$ cat src/rtl/aes_output_interface.sv
// Byte serialiser for the AES engine result: captures the ciphertext on a rising
// engine_done and streams it out one byte per valid/ready handshake.
module aes_output_interface #(
    parameter int DATA_W    = 128,
    parameter bit MSB_FIRST = 1'b1
) (
    input  logic              clk,
    input  logic              rst_,
    input  logic [DATA_W-1:0] ciphertext_in,
    input  logic              engine_done,
    output logic [7:0]        dout,
    output logic              dout_valid,
    input  logic              dout_ready,
    output logic              busy,
    output logic              tx_done,
    output logic              overrun
);

    localparam int NUM_BYTES = DATA_W / 8;
    localparam int CNT_W     = (NUM_BYTES > 1) ? $clog2(NUM_BYTES) : 1;
    localparam logic [CNT_W-1:0] LAST_CNT = CNT_W'(NUM_BYTES - 1);

    typedef enum logic [1:0] {
        ST_IDLE = 2'd0,
        ST_SEND = 2'd1,
        ST_FIN  = 2'd2
    } state_t;

    state_t              r_state;
    logic [CNT_W-1:0]    r_cnt;
    logic [DATA_W-1:0]   r_shift;
    logic [7:0]          r_dout;
    logic                r_dout_valid;
    logic                r_busy;
    logic                r_tx_done;
    logic                r_overrun;
    logic                r_done_q;

    logic                w_done_rise;
    logic                w_handshake;
    logic                w_last;
    logic [DATA_W-1:0]   w_next_shift;

    // Byte that sits at the send end of a shift-register image.
    function automatic logic [7:0] send_byte(input logic [DATA_W-1:0] v);
        if (MSB_FIRST) begin
            send_byte = v[DATA_W-1 -: 8];
        end else begin
            send_byte = v[7:0];
        end
    endfunction

    // Move the next byte into the send position.
    function automatic logic [DATA_W-1:0] advance(input logic [DATA_W-1:0] v);
        if (MSB_FIRST) begin
            advance = v << 4'd8;
        end else begin
            advance = v >> 4'd8;
        end
    endfunction

    assign w_done_rise  = engine_done & ~r_done_q;
    assign w_handshake  = r_dout_valid & dout_ready;
    assign w_last       = (r_cnt == LAST_CNT);
    assign w_next_shift = advance(r_shift);

    // Serialiser FSM; done_q resets high so a done already asserted at reset release is ignored.
    always_ff @(posedge clk or negedge rst_) begin
        if (!rst_) begin
            r_state      <= ST_IDLE;
            r_cnt        <= '0;
            r_shift      <= '0;
            r_dout       <= 8'h00;
            r_dout_valid <= 1'b0;
            r_busy       <= 1'b0;
            r_tx_done    <= 1'b0;
            r_overrun    <= 1'b0;
            r_done_q     <= 1'b1;
        end else begin
            r_done_q  <= engine_done;
            r_overrun <= 1'b0;
            case (r_state)
                ST_IDLE, ST_FIN: begin
                    r_tx_done <= 1'b0;
                    if (w_done_rise) begin
                        r_shift      <= ciphertext_in;
                        r_cnt        <= '0;
                        r_dout       <= send_byte(ciphertext_in);
                        r_dout_valid <= 1'b1;
                        r_busy       <= 1'b1;
                        r_state      <= ST_SEND;
                    end else begin
                        r_state      <= ST_IDLE;
                    end
                end
                ST_SEND: begin
                    // A new result cannot be accepted mid-stream; flag and drop it.
                    r_overrun <= w_done_rise;
                    if (w_handshake) begin
                        if (w_last) begin
                            r_dout       <= 8'h00;
                            r_dout_valid <= 1'b0;
                            r_busy       <= 1'b0;
                            r_tx_done    <= 1'b1;
                            r_state      <= ST_FIN;
                        end else begin
                            r_shift <= w_next_shift;
                            r_dout  <= send_byte(w_next_shift);
                            r_cnt   <= r_cnt + CNT_W'(1);
                        end
                    end else begin
                        r_state <= ST_SEND;
                    end
                end
                default: begin
                    r_state      <= ST_IDLE;
                    r_dout       <= 8'h00;
                    r_dout_valid <= 1'b0;
                    r_busy       <= 1'b0;
                    r_tx_done    <= 1'b0;
                end
            endcase
        end
    end

    assign dout       = r_dout;
    assign dout_valid = r_dout_valid;
    assign busy       = r_busy;
    assign tx_done    = r_tx_done;
    assign overrun    = r_overrun;

endmodule

$ cat config.mk
export PLATFORM = asap7
export DESIGN_NAME = aes_output_interface
export DESIGN_NICKNAME = d
export VERILOG_FILES = /design/src/rtl/aes_output_interface.sv
export SDC_FILE = /design/constraint.sdc
export NUM_CORES = 1
export LEC_CHECK = 0
export BUFFER_PORTS_ARGS = -buffer_cell BUFx2_ASAP7_75t_R
export CORE_MARGIN = 2
export CORE_UTILIZATION = 35
export CORNER = TC
export CTS_CLUSTER_SIZE = 24
export DETAILED_ROUTE_END_ITERATION = 12
export SYNTH_ARGS = -nofsm -noshare
export SYNTH_HDL_FRONTEND = slang
export SYNTH_SLANG_ARGS = --single-unit
$ cat constraint.sdc
# times in ps, capacitances in fF
create_clock -name clk -period 360 [get_ports clk]
set_input_delay 36 -clock clk [delete_from_list [all_inputs] [get_ports clk]]
set_output_delay 36 -clock clk [all_outputs]
set_load 2 [all_outputs]
==> results of run 1 <==
==> layer usage <==
metal	part of all wire	vias to the layer above
M2	0.40	5235
M7	0	-
M3	0.48	521
M6	0	0
M1	-	3608
M4	0.085	87
M5	0.033	0
==> flip-flops by register name, summed over array words and instances, names as in the netlist <==
register and count:
tx_done 1, dout 8, r_state 2, r_cnt 4, r_shift 120, overrun 1, busy 1, r_done_q 1
==> final timing paths <==
path                                   start      endpoint  slack, ps  depth (start not counted)
min in group asynchronous               rst_  r_shift[114]          5                          3
min reg2reg                          dout[0]       dout[0]         57                          1
max in group asynchronous               rst_   r_shift[36]        232                          4
min                        ciphertext_in[94]   r_shift[94]        0.5                          5
max reg2reg                       r_state[1]  r_shift[111]         55                          5
max                               r_state[1]  r_shift[111]         55                          5
==> timing repair <==
action / 4_1_cts / 5_1_grt
endpoints found under the hold margin: 191 / 9
hold buffers: 144 / 9
setup buffers: 0 / 0
==> area by class of cell <==
type                            instances  share of cell area
Tap cell                              132              0.0257
Clock buffer                           18              0.0237
Sequential cell                       138               0.350
Inverter                              138              0.0408
Tie cell                              138              0.0404
Multi-Input combinational cell        518               0.346
Clock inverter                         13             0.00917
Timing Repair Buffer                  321               0.165
==> cell families after synthesis <==
kind of cell / Yosys count
other cells: 1
buf+inv: 218
simple gates: 259
compound gates: 259
flops: 138
==> where the power goes <==
group,leakage [uW],switching (uW),internal [uW]
Sequential,0.0222,107,654
Combinational,0.0759,669,612
Clock,0.00664,201,221
==> worst register-to-register path: stages, from the launching register on <==
cell and delay (ps):
DFFASRHQNx1 77, BUFx3 41, AND5x2 47, NOR2x2 22
BUFx10 37, OAI21x1 57
==> cells in the final DEF (no fill, tap or decap), drive strengths merged <==
master     synthesis  layout
OA21             103     103
CKINVDC            0       1
AND4               2       2
OAI21            112     112
NOR2               2       2
INV              138     150
AO21              15      15
OA211              8       8
AND5               1       1
DFFASRHQN        138     138
AOI22              8       8
AND3              22      22
AND2               1       1
BUF               80     339
AOI21             10      10
OR2                3       3
OR3              224     224
AO221              1       1
OAI22              1       1
NAND2              2       2
OR4                2       2
AO211              1       1
TIEHI              1     138
==> metrics by stage <==
step | std cells | cell area [sq um]
2_1_floorplan | 1012 | 122
3_3_place_gp | 1232 | 133
3_5_place_dp | 1232 | 133
4_1_cts | 1407 | 149
5_1_grt | 1416 | 150
6_report | 1416 | 150
==> impl_metrics.tcl, run 1 <==
set metrics [dict create \
    drive_above_1_share 0.369 \
    ant_nets 0 \
    setup_tns_ps 0 \
    ys_seq_elements 138 \
    cts_sinks 138 \
    htree_levels 4 \
    cp.required_ps 419 \
    clk_latency_ps 87 \
    slew_headroom 0.351 \
    synth.avg_cell_area_sq_um 0.133 \
    fin_crit_sh 0.848 \
    dr_wl_m4_microns 268 \
    p_total_uw 2470 \
    gp_congestion 0.556 \
    crit_path_max_incr_delay_ps 77 \
    clock.fmax_mhz 3280 \
    synth_largest_area_cell "DFFASRHQNx1" \
    cts_resized 0 \
    clk_transition_reported_paths_ps 22 \
    n_fill_cell 1733 \
    fin_skew_ps 8.20 \
    ys_warn_count 1 \
    cts_buffers 17 \
    setup_slack_ps 54.8 \
    arrival_ps 364 \
    netlist_area_sq_um 116 \
    track_usage 0.0750 \
    yosysUniqueCellTypes 28 \
    dr.first_iter.drc_count 324 \
    grt.m3_usage 0.147 \
    cts_buffer_depth 2 \
    cp-start-kind "flip-flop" \
    vias 9451 \
    synth_common_cells "224 x OR3x1, 138 x DFFASRHQNx1, 136 x INVx1" \
    dieArea_sq_um 495 \
    p_leak_uw 0.105 \
    drc 0 \
    worstMarginPinSlew_ps 208 \
    ys_seq_area_frac 0.449 \
    peakVddDrop_v 0.00635 \
    async_flop_share 1.00 \
    synth_xor_area_frac 0 \
    holdWs_ps 0.532 \
    path_cells "BUFx3 -> AND5x2 -> NOR2x2 -> BUFx10 -> OAI21x1" \
    busiest_layer "M2" \
    syn2layout_area_growth_pct 28.4 \
    synth.top_cell.area_share 0.449 \
    synth_compound_area_frac 0.246 \
    slew_violations 0 \
    core-area_sq_um 323 \
    layout_min_cycle_time_ps 305 \
    synth-simple-area-share 0.198 \
    cp_top_family "flip-flops" \
    root_buffer "BUFx4" \
    synth_area_leaders "DFFASRHQNx1 45%, OR3x1 17%, OAI21x1 11%" \
    grt_pass1_vias 8784 \
    grt.overflow.total 0 \
    synth_fa_ha_area_frac 0 \
    initial_utilization 0.360 \
    portBuffers 143 \
    cp-end-kind "flip-flop" \
    wire_per_inst_microns 2.22 \
    synth_comb_area_leader "compound AO/OA/AOI/OAI gates" \
    vias_per_cell 6.67 \
    cts_tree "built" \
    die_x_microns 22.2 \
    final_util 0.462 \
    cp_slowest_cell "DFFASRHQNx1" \
    crit_buf_inv 2 \
    rsz0062_at_grt "no" \
    multi_input_area_sq_um 51.7 \
    grt_pass1_wl_mm 4.88 \
    row_count 66 \
    register_area_sq_um 52.3 \
    io-pin-count 144 \
    wl_m3_mm 1.53 \
    outcome "finished clean" \
    pre_cts_ws_ps 61.7 \
    hpwl_mm 2.08 \
    cp_max_fo 44 \
    use_m4 0.0235 \
    firstDrtPassIters 4 \
    cap_viol_max_count 0 \
    min_path_type "input pin to flip-flop" \
    diodes 0 \
    m2Wirelength_mm 1.25 \
    grt_start_max_net_pins 106 \
    setup_viol 0 \
    synth_flop_cell "DFFASRHQNx1" \
    nets 1404 \
    yosysMostFrequentCell "OR3x1" \
    synth_cells 875 \
    powerDensity_mw_per_mm2 16500 \
    crit_type "flip-flop to flip-flop" \
    finalHoldViolations 0 \
    grt_util_m2 0.175 \
    die_h_microns 22.2 \
    wl_mm 3.15 \
]
Note: power is estimated with default switching activity, not from simulation.
==> inputs of run 2 (changes only) <==
--- a/config.mk
+++ b/config.mk
@@ -5,6 +5,7 @@
 export SDC_FILE = /design/constraint.sdc
 export NUM_CORES = 1
 export LEC_CHECK = 0
+export ABC_AREA = 1
 export BUFFER_PORTS_ARGS = -buffer_cell BUFx2_ASAP7_75t_R
 export CORE_MARGIN = 2
 export CORE_UTILIZATION = 35
==> constraint.sdc (replaced) <==
# times in ps, capacitances in fF
create_clock -name clk -period 280 [get_ports clk]
set_input_delay 28 -clock clk [delete_from_list [all_inputs] [get_ports clk]]
set_output_delay 28 -clock clk [all_outputs]
set_load 2 [all_outputs]
==> run 2 against run 1 <==
Against the previous run: clock power grew 33%; count of clock-buffer cells in the layout grew 2; sequential power grew 29%; critical endpoint is now r_shift[21]; largest power group unchanged.
==> impl_metrics.tcl, run 2 <==
set metrics [dict create \
    final_util 0.503 \
    outcome "finished clean" \
    cpMostUsedCell "OAI21x1" \
    synth_cells 890 \
    rr_startpoint "r_state[0]" \
    p_sw_uw 1550 \
    clk_transition_reported_paths_ps 17 \
    yosysUniqueCellTypes 19 \
    die_x_microns 22.5 \
    io-pin-count 144 \
    grt_pass1_vias 9303 \
    vias_per_cell 6.05 \
    slew_headroom 0.268 \
    p_int_uw 1930 \
    firstDrtPassIters 4 \
    synth_comb_area_leader "compound AO/OA/AOI/OAI gates" \
    grt_pass1_wl_mm 4.79 \
    layout.cells.most_common "BUFx2" \
    regMostFlops "r_shift" \
    clock.fmax_mhz 3760 \
    synth_compound_area_frac 0.348 \
    core-area_sq_um 333 \
    drive_above_1_share 0.357 \
    netlist_area_sq_um 120 \
    crit_type "flip-flop to flip-flop" \
    synth_flop_cell "DFFASRHQNx1" \
    htree_levels 4 \
    track_usage 0.0721 \
    fin_skew_ps 5.32 \
    min_path_type "input pin to flip-flop" \
    cp.required_ps 343 \
    gp_congestion 0.549 \
    p_leak_uw 0.124 \
    crit_path_max_incr_delay_ps 64 \
    cp-end-kind "flip-flop" \
    finalHoldViolations 0 \
    switching_share 0.445 \
    fin_crit_sh 0.950 \
    cts_buffers 17 \
    portBuffers 143 \
    dieArea_sq_um 507 \
    n_fill_cell 1743 \
    peakVddDrop_v 0.00526 \
    ys_seq_elements 138 \
    p_clk_frac 0.162 \
    cp_slowest_cell "DFFASRHQNx1" \
    ys_warn_count 1 \
    cp-start-kind "flip-flop" \
    cts_tree "built" \
    cts_buffer_depth 2 \
    p_total_uw 3480 \
    setup_viol 0 \
    largest_register_ffs 120 \
    cp_top_family "buffers and inverters" \
    synth.avg_cell_area_sq_um 0.135 \
    startpoint "r_state[0]" \
    synth_largest_area_cell "DFFASRHQNx1" \
    cp_max_fo 14 \
    wire_per_inst_microns 1.86 \
    synth.top_cell.area_share 0.436 \
    clk_latency_ps 85 \
    synth_xor_area_frac 0 \
    async_flop_share 1.00 \
    syn2layout_area_growth_pct 39.8 \
    grt.overflow.total 0 \
    root_buffer "BUFx4" \
    wl_mm 2.99 \
    yosysMostFrequentCell "OAI21x1" \
    diodes 0 \
    row_count 67 \
    ant_nets 0 \
    powerDensity_mw_per_mm2 20800 \
    rsz0062_at_grt "no" \
    drc 0 \
    synth_fa_ha_area_frac 0 \
    synth_area_leaders "DFFASRHQNx1 44%, OAI21x1 24%, NOR2x1 9.2%" \
    cts_sinks 138 \
    grt_start_max_net_pins 46 \
    dr.first_iter.drc_count 181 \
    hp-start "ciphertext_in[120]" \
    initial_utilization 0.360 \
    final_cell_mix "421 x BUFx2, 250 x OAI21x1, 138 x DFFASRHQNx1, 138 x TIEHIx1, 136 x INVx1" \
    hpwl_mm 2.09 \
    synth_common_cells "250 x OAI21x1, 138 x DFFASRHQNx1, 136 x INVx1" \
    slew_violations 0 \
    worstMarginPinSlew_ps 234 \
    p_comb_frac 0.557 \
    vias 9725 \
    nets 1593 \
    layout_min_cycle_time_ps 266 \
    path_cells "INVx2 -> NAND2x2 -> BUFx12f -> AOI21x1 -> OAI21x1 -> BUFx6f -> BUFx3 -> OAI21x1" \
    arrival_ps 329 \
    cap_viol_max_count 0 \
    synth-simple-area-share 0.113 \
    power_frac_seq 0.281 \
    crit_buf_inv 4 \
    ys_seq_area_frac 0.436 \
    die_h_microns 22.5 \
]
run 2: changes by cell type after synthesis, sizes merged, moves of 3 or more:
cell   before  now
OR3       224    2
OAI21     112  250
NOR2        2  126
OA21      103    1
AO21       15  114
AND3       22    0
NAND2       2   23
AOI21      10   21
AOI22       8    0
BUF        80   72
OA211       8    0
OR2         3    0
run 2: final cells by class:
class	instances	area [sq um]	area share
Tap cell	134	3.91	0.0233
Clock buffer	20	3.82	0.0228
Timing Repair Buffer	487	38.9	0.232
Inverter	139	6.18	0.0369
Tie cell	138	6.04	0.0360
Clock inverter	12	1.11	0.00661
Multi-Input combinational cell	540	55.3	0.330
Sequential cell	138	52.3	0.312
run 2: repair_timing:
item | 4_1_cts | 5_1_grt
hold endpoints to repair | 176 | 11
hold buffers | 266 | 12
endpoints found under the setup margin | 0 | 53
setup buffers | 0 | 2
resized for setup | 0 | 7
run 2: path summary, 6_finish.rpt:
path                               end  slack, ps  cells after the start
hold / removal                 dout[0]          2                      5
setup / recovery           r_shift[21]         14                      8
min in group asynchronous  r_shift[73]         22                      5
hold reg to reg               r_cnt[3]         59                      1
max in group asynchronous  r_shift[17]        149                      5
setup reg to reg           r_shift[21]         14                      8
run 2: kinds of logic after synthesis:
| group | Yosys count |
|---|---|
| flip-flops | 138 |
| AND/OR/NAND/NOR | 154 |
| buffers and inverters | 211 |
| other | 1 |
| AO/OA/AOI/OAI | 386 |
run 2: power by group through the flow:
stage               logic [uW]  registers [uW]  clock network, uW
floorplan                 1620             970                  0
global placement          1850             990                  0
detailed placement        1860             990                  0
CTS                       1930             980                570
global route              2050             994                588
finish                    1940             979                563
run 2: worst reg2reg max path: cells and delay by family (launching register included):
family	cells	stage delay, ps
AO/OA/AOI/OAI	3	58
buffers and inverters	4	106
flip-flops	1	64
AND/OR/NAND/NOR	1	18
run 2: layer usage:
metal / up-vias / GRT usage / wire (microns)
M7: - / 0 / 0
M6: 0 / 0 / 0
M5: 0 / 0.0223 / 114
M4: 82 / 0.0209 / 232
M3: 435 / 0.143 / 1470
M2: 5346 / 0.165 / 1170
M1: 3862 / - / -
run 2: through the flow:
stage | TNS [ps] | area [sq um] | hold slack [ps] | setup WS [ps] | instances
6_report | 0 | 168 | 2.37 | 14.0 | 1608
3_5_place_dp | 0 | 142 | 38.7 | 4.31 | 1296
4_1_cts | 0 | 166 | -19.1 | 6.77 | 1594
2_1_floorplan | -876 | 127 | 1.33 | -9.99 | 1027
5_1_grt | 0 | 168 | -1.26 | 1.15 | 1608
3_3_place_gp | 0 | 142 | 38.8 | 6.82 | 1296
==> inputs of run 3 (changes only) <==
--- a/config.mk
+++ b/config.mk
@@ -5,7 +5,6 @@
 export SDC_FILE = /design/constraint.sdc
 export NUM_CORES = 1
 export LEC_CHECK = 0
-export ABC_AREA = 1
 export BUFFER_PORTS_ARGS = -buffer_cell BUFx2_ASAP7_75t_R
 export CORE_MARGIN = 2
 export CORE_UTILIZATION = 35
==> run 3 against run 2 <==
Against the previous run: the run now ends with setup timing unresolved; register-to-register slack lost 19 ps; global-route usage grew 0.54 points; non-clock buffer count shrank 50; count of clock-buffer cells in the layout grew 2; final cell count shrank 4.7%; worst hold slack gained 0.062 ps; sequential share of layout area grew 1.6 points; clock skew grew 0.14 ps; first-iteration DRC count grew 51%; maximum frequency shrank 6.8%; critical path depth shrank 3; die area shrank 2.4%; largest power group unchanged.
==> impl_metrics.tcl, run 3 (synthesized netlist as in run 1, its figures left out) <==
set metrics [dict create \
    outcome "finished, violations left" \
    violations "setup timing" \
    root_buffer "BUFx4" \
    drive_above_1_share 0.423 \
    worstMarginPinSlew_ps 229 \
    fin_crit_sh 1.02 \
    io-pin-count 144 \
    layout_min_cycle_time_ps 285 \
    rr_worst_depth 5 \
    holdWs_ps 2.44 \
    p_total_uw 3260 \
    cap_viol_max_count 0 \
    cts_buffers 17 \
    arrival_ps 346 \
    slew_headroom 0.285 \
    path_cells "OR4x1 -> AND5x2 -> BUFx10 -> OR3x1 -> OAI21x1" \
    cts_sinks 138 \
    grt_start_max_net_pins 125 \
    rr_startpoint "r_cnt[0]" \
    syn2layout_area_growth_pct 36.9 \
    track_usage 0.0774 \
    endpoint "r_shift[40]" \
    grt_pass1_vias 9307 \
    crit_path_max_incr_delay_ps 65 \
    diodes 0 \
    startpoint "r_cnt[0]" \
    n_fill_cell 1705 \
    cp-end-kind "flip-flop" \
    pre_cts_ws_ps -0.797 \
    setup_viol 29 \
    core-area_sq_um 323 \
    reg2reg_slack_ps -5 \
    final_util 0.493 \
    largest_register_ffs 120 \
    grt_pass1_wl_mm 5.01 \
    rsz0062_at_grt "yes" \
    clock.fmax_mhz 3510 \
    wl_mm 3.26 \
    row_count 66 \
    slew_violations 0 \
    die_x_microns 22.2 \
    vias 10004 \
    cp_slowest_cell "DFFASRHQNx1" \
    layout.cells.most_common "BUFx2" \
    powerDensity_mw_per_mm2 20500 \
    initial_utilization 0.360 \
    grt.overflow.total 0 \
    final_cell_mix "402 x BUFx2, 224 x OR3x1, 138 x DFFASRHQNx1, 138 x TIEHIx1, 135 x INVx1" \
    htree_levels 4 \
    setup_slack_ps -5.27 \
    gp_congestion 0.556 \
    wire_per_inst_microns 2.13 \
    cts_buffer_depth 2 \
    ant_nets 0 \
    p_leak_uw 0.117 \
    drc 0 \
    min_path_type "input pin to flip-flop" \
    dr.first_iter.drc_count 274 \
    cp.required_ps 340 \
    cp_max_fo 47 \
    dieArea_sq_um 495 \
    fin_skew_ps 5.46 \
    hpwl_mm 2.09 \
    cts_tree "built" \
    firstDrtPassIters 4 \
    vias_per_cell 6.53 \
    die_h_microns 22.2 \
    crit_type "flip-flop to flip-flop" \
    portBuffers 143 \
    cp-start-kind "flip-flop" \
    peakVddDrop_v 0.00726 \
    nets 1520 \
    clk_transition_reported_paths_ps 15 \
    regMostFlops "r_shift" \
    reg2reg_to "r_shift[40]" \
    clk_latency_ps 84 \
    finalHoldViolations 0 \
]
[run 3: layout make-up]
class	instances	area, sq um	share of cell area
clock buffer	22	4.10	0.0257
clock inverter	10	0.787	0.00494
inverter	138	6.09	0.0382
tie	138	6.04	0.0379
sequential	138	52.3	0.328
multi-input combinational	518	51.9	0.326
tap	132	3.85	0.0241
timing repair buffer	437	34.3	0.215
[run 3: repair_timing]
action / in CTS / in global routing
setup endpoints to repair: 20 / 102
endpoints found under the hold margin: 177 / 8
setup buffers: 0 / 2
hold buffers: 249 / 8
pin swaps: 0 / 14
gates resized for setup: 2 / 10
gates cloned: 0 / 2
[run 3: layer usage]
metal	routed length, microns	track usage
M2	1270	0.180
M3	1580	0.153
M4	284	0.0221
M5	118	0.0217
M6	0	0
M7	0	0
[run 3: critical path: cells and delay by family (launching register included)]
family | cells | cell delay, ps
AO/OA/AOI/OAI | 1 | 10
buffers and inverters | 1 | 34
flip-flops | 1 | 65
AND/OR/NAND/NOR | 3 | 132
[run 3: report_power, final]
group	internal, uW	switching [uW]
Sequential	842	138
Combinational	844	877
Clock	312	247
[run 3: worst min path at each step]
stage | from | to | cells past startpoint
after floorplan | rst_ | r_done_q | 0
after global placement | engine_done | r_done_q | 1
after detailed placement | engine_done | r_done_q | 1
after CTS | ciphertext_in[89] | r_shift[89] | 5
after global routing | ciphertext_in[97] | r_shift[97] | 5
final | ciphertext_in[104] | r_shift[104] | 5
[run 3: metrics by stage]
step / instances / instance area [sq um] / setup TNS [ps]
floorplan: 1012 / 122 / 0
global placement: 1240 / 135 / 0
detailed placement: 1240 / 135 / -3.88
CTS: 1521 / 158 / -5.45
global route: 1533 / 159 / -147
finish: 1533 / 159 / -61.2
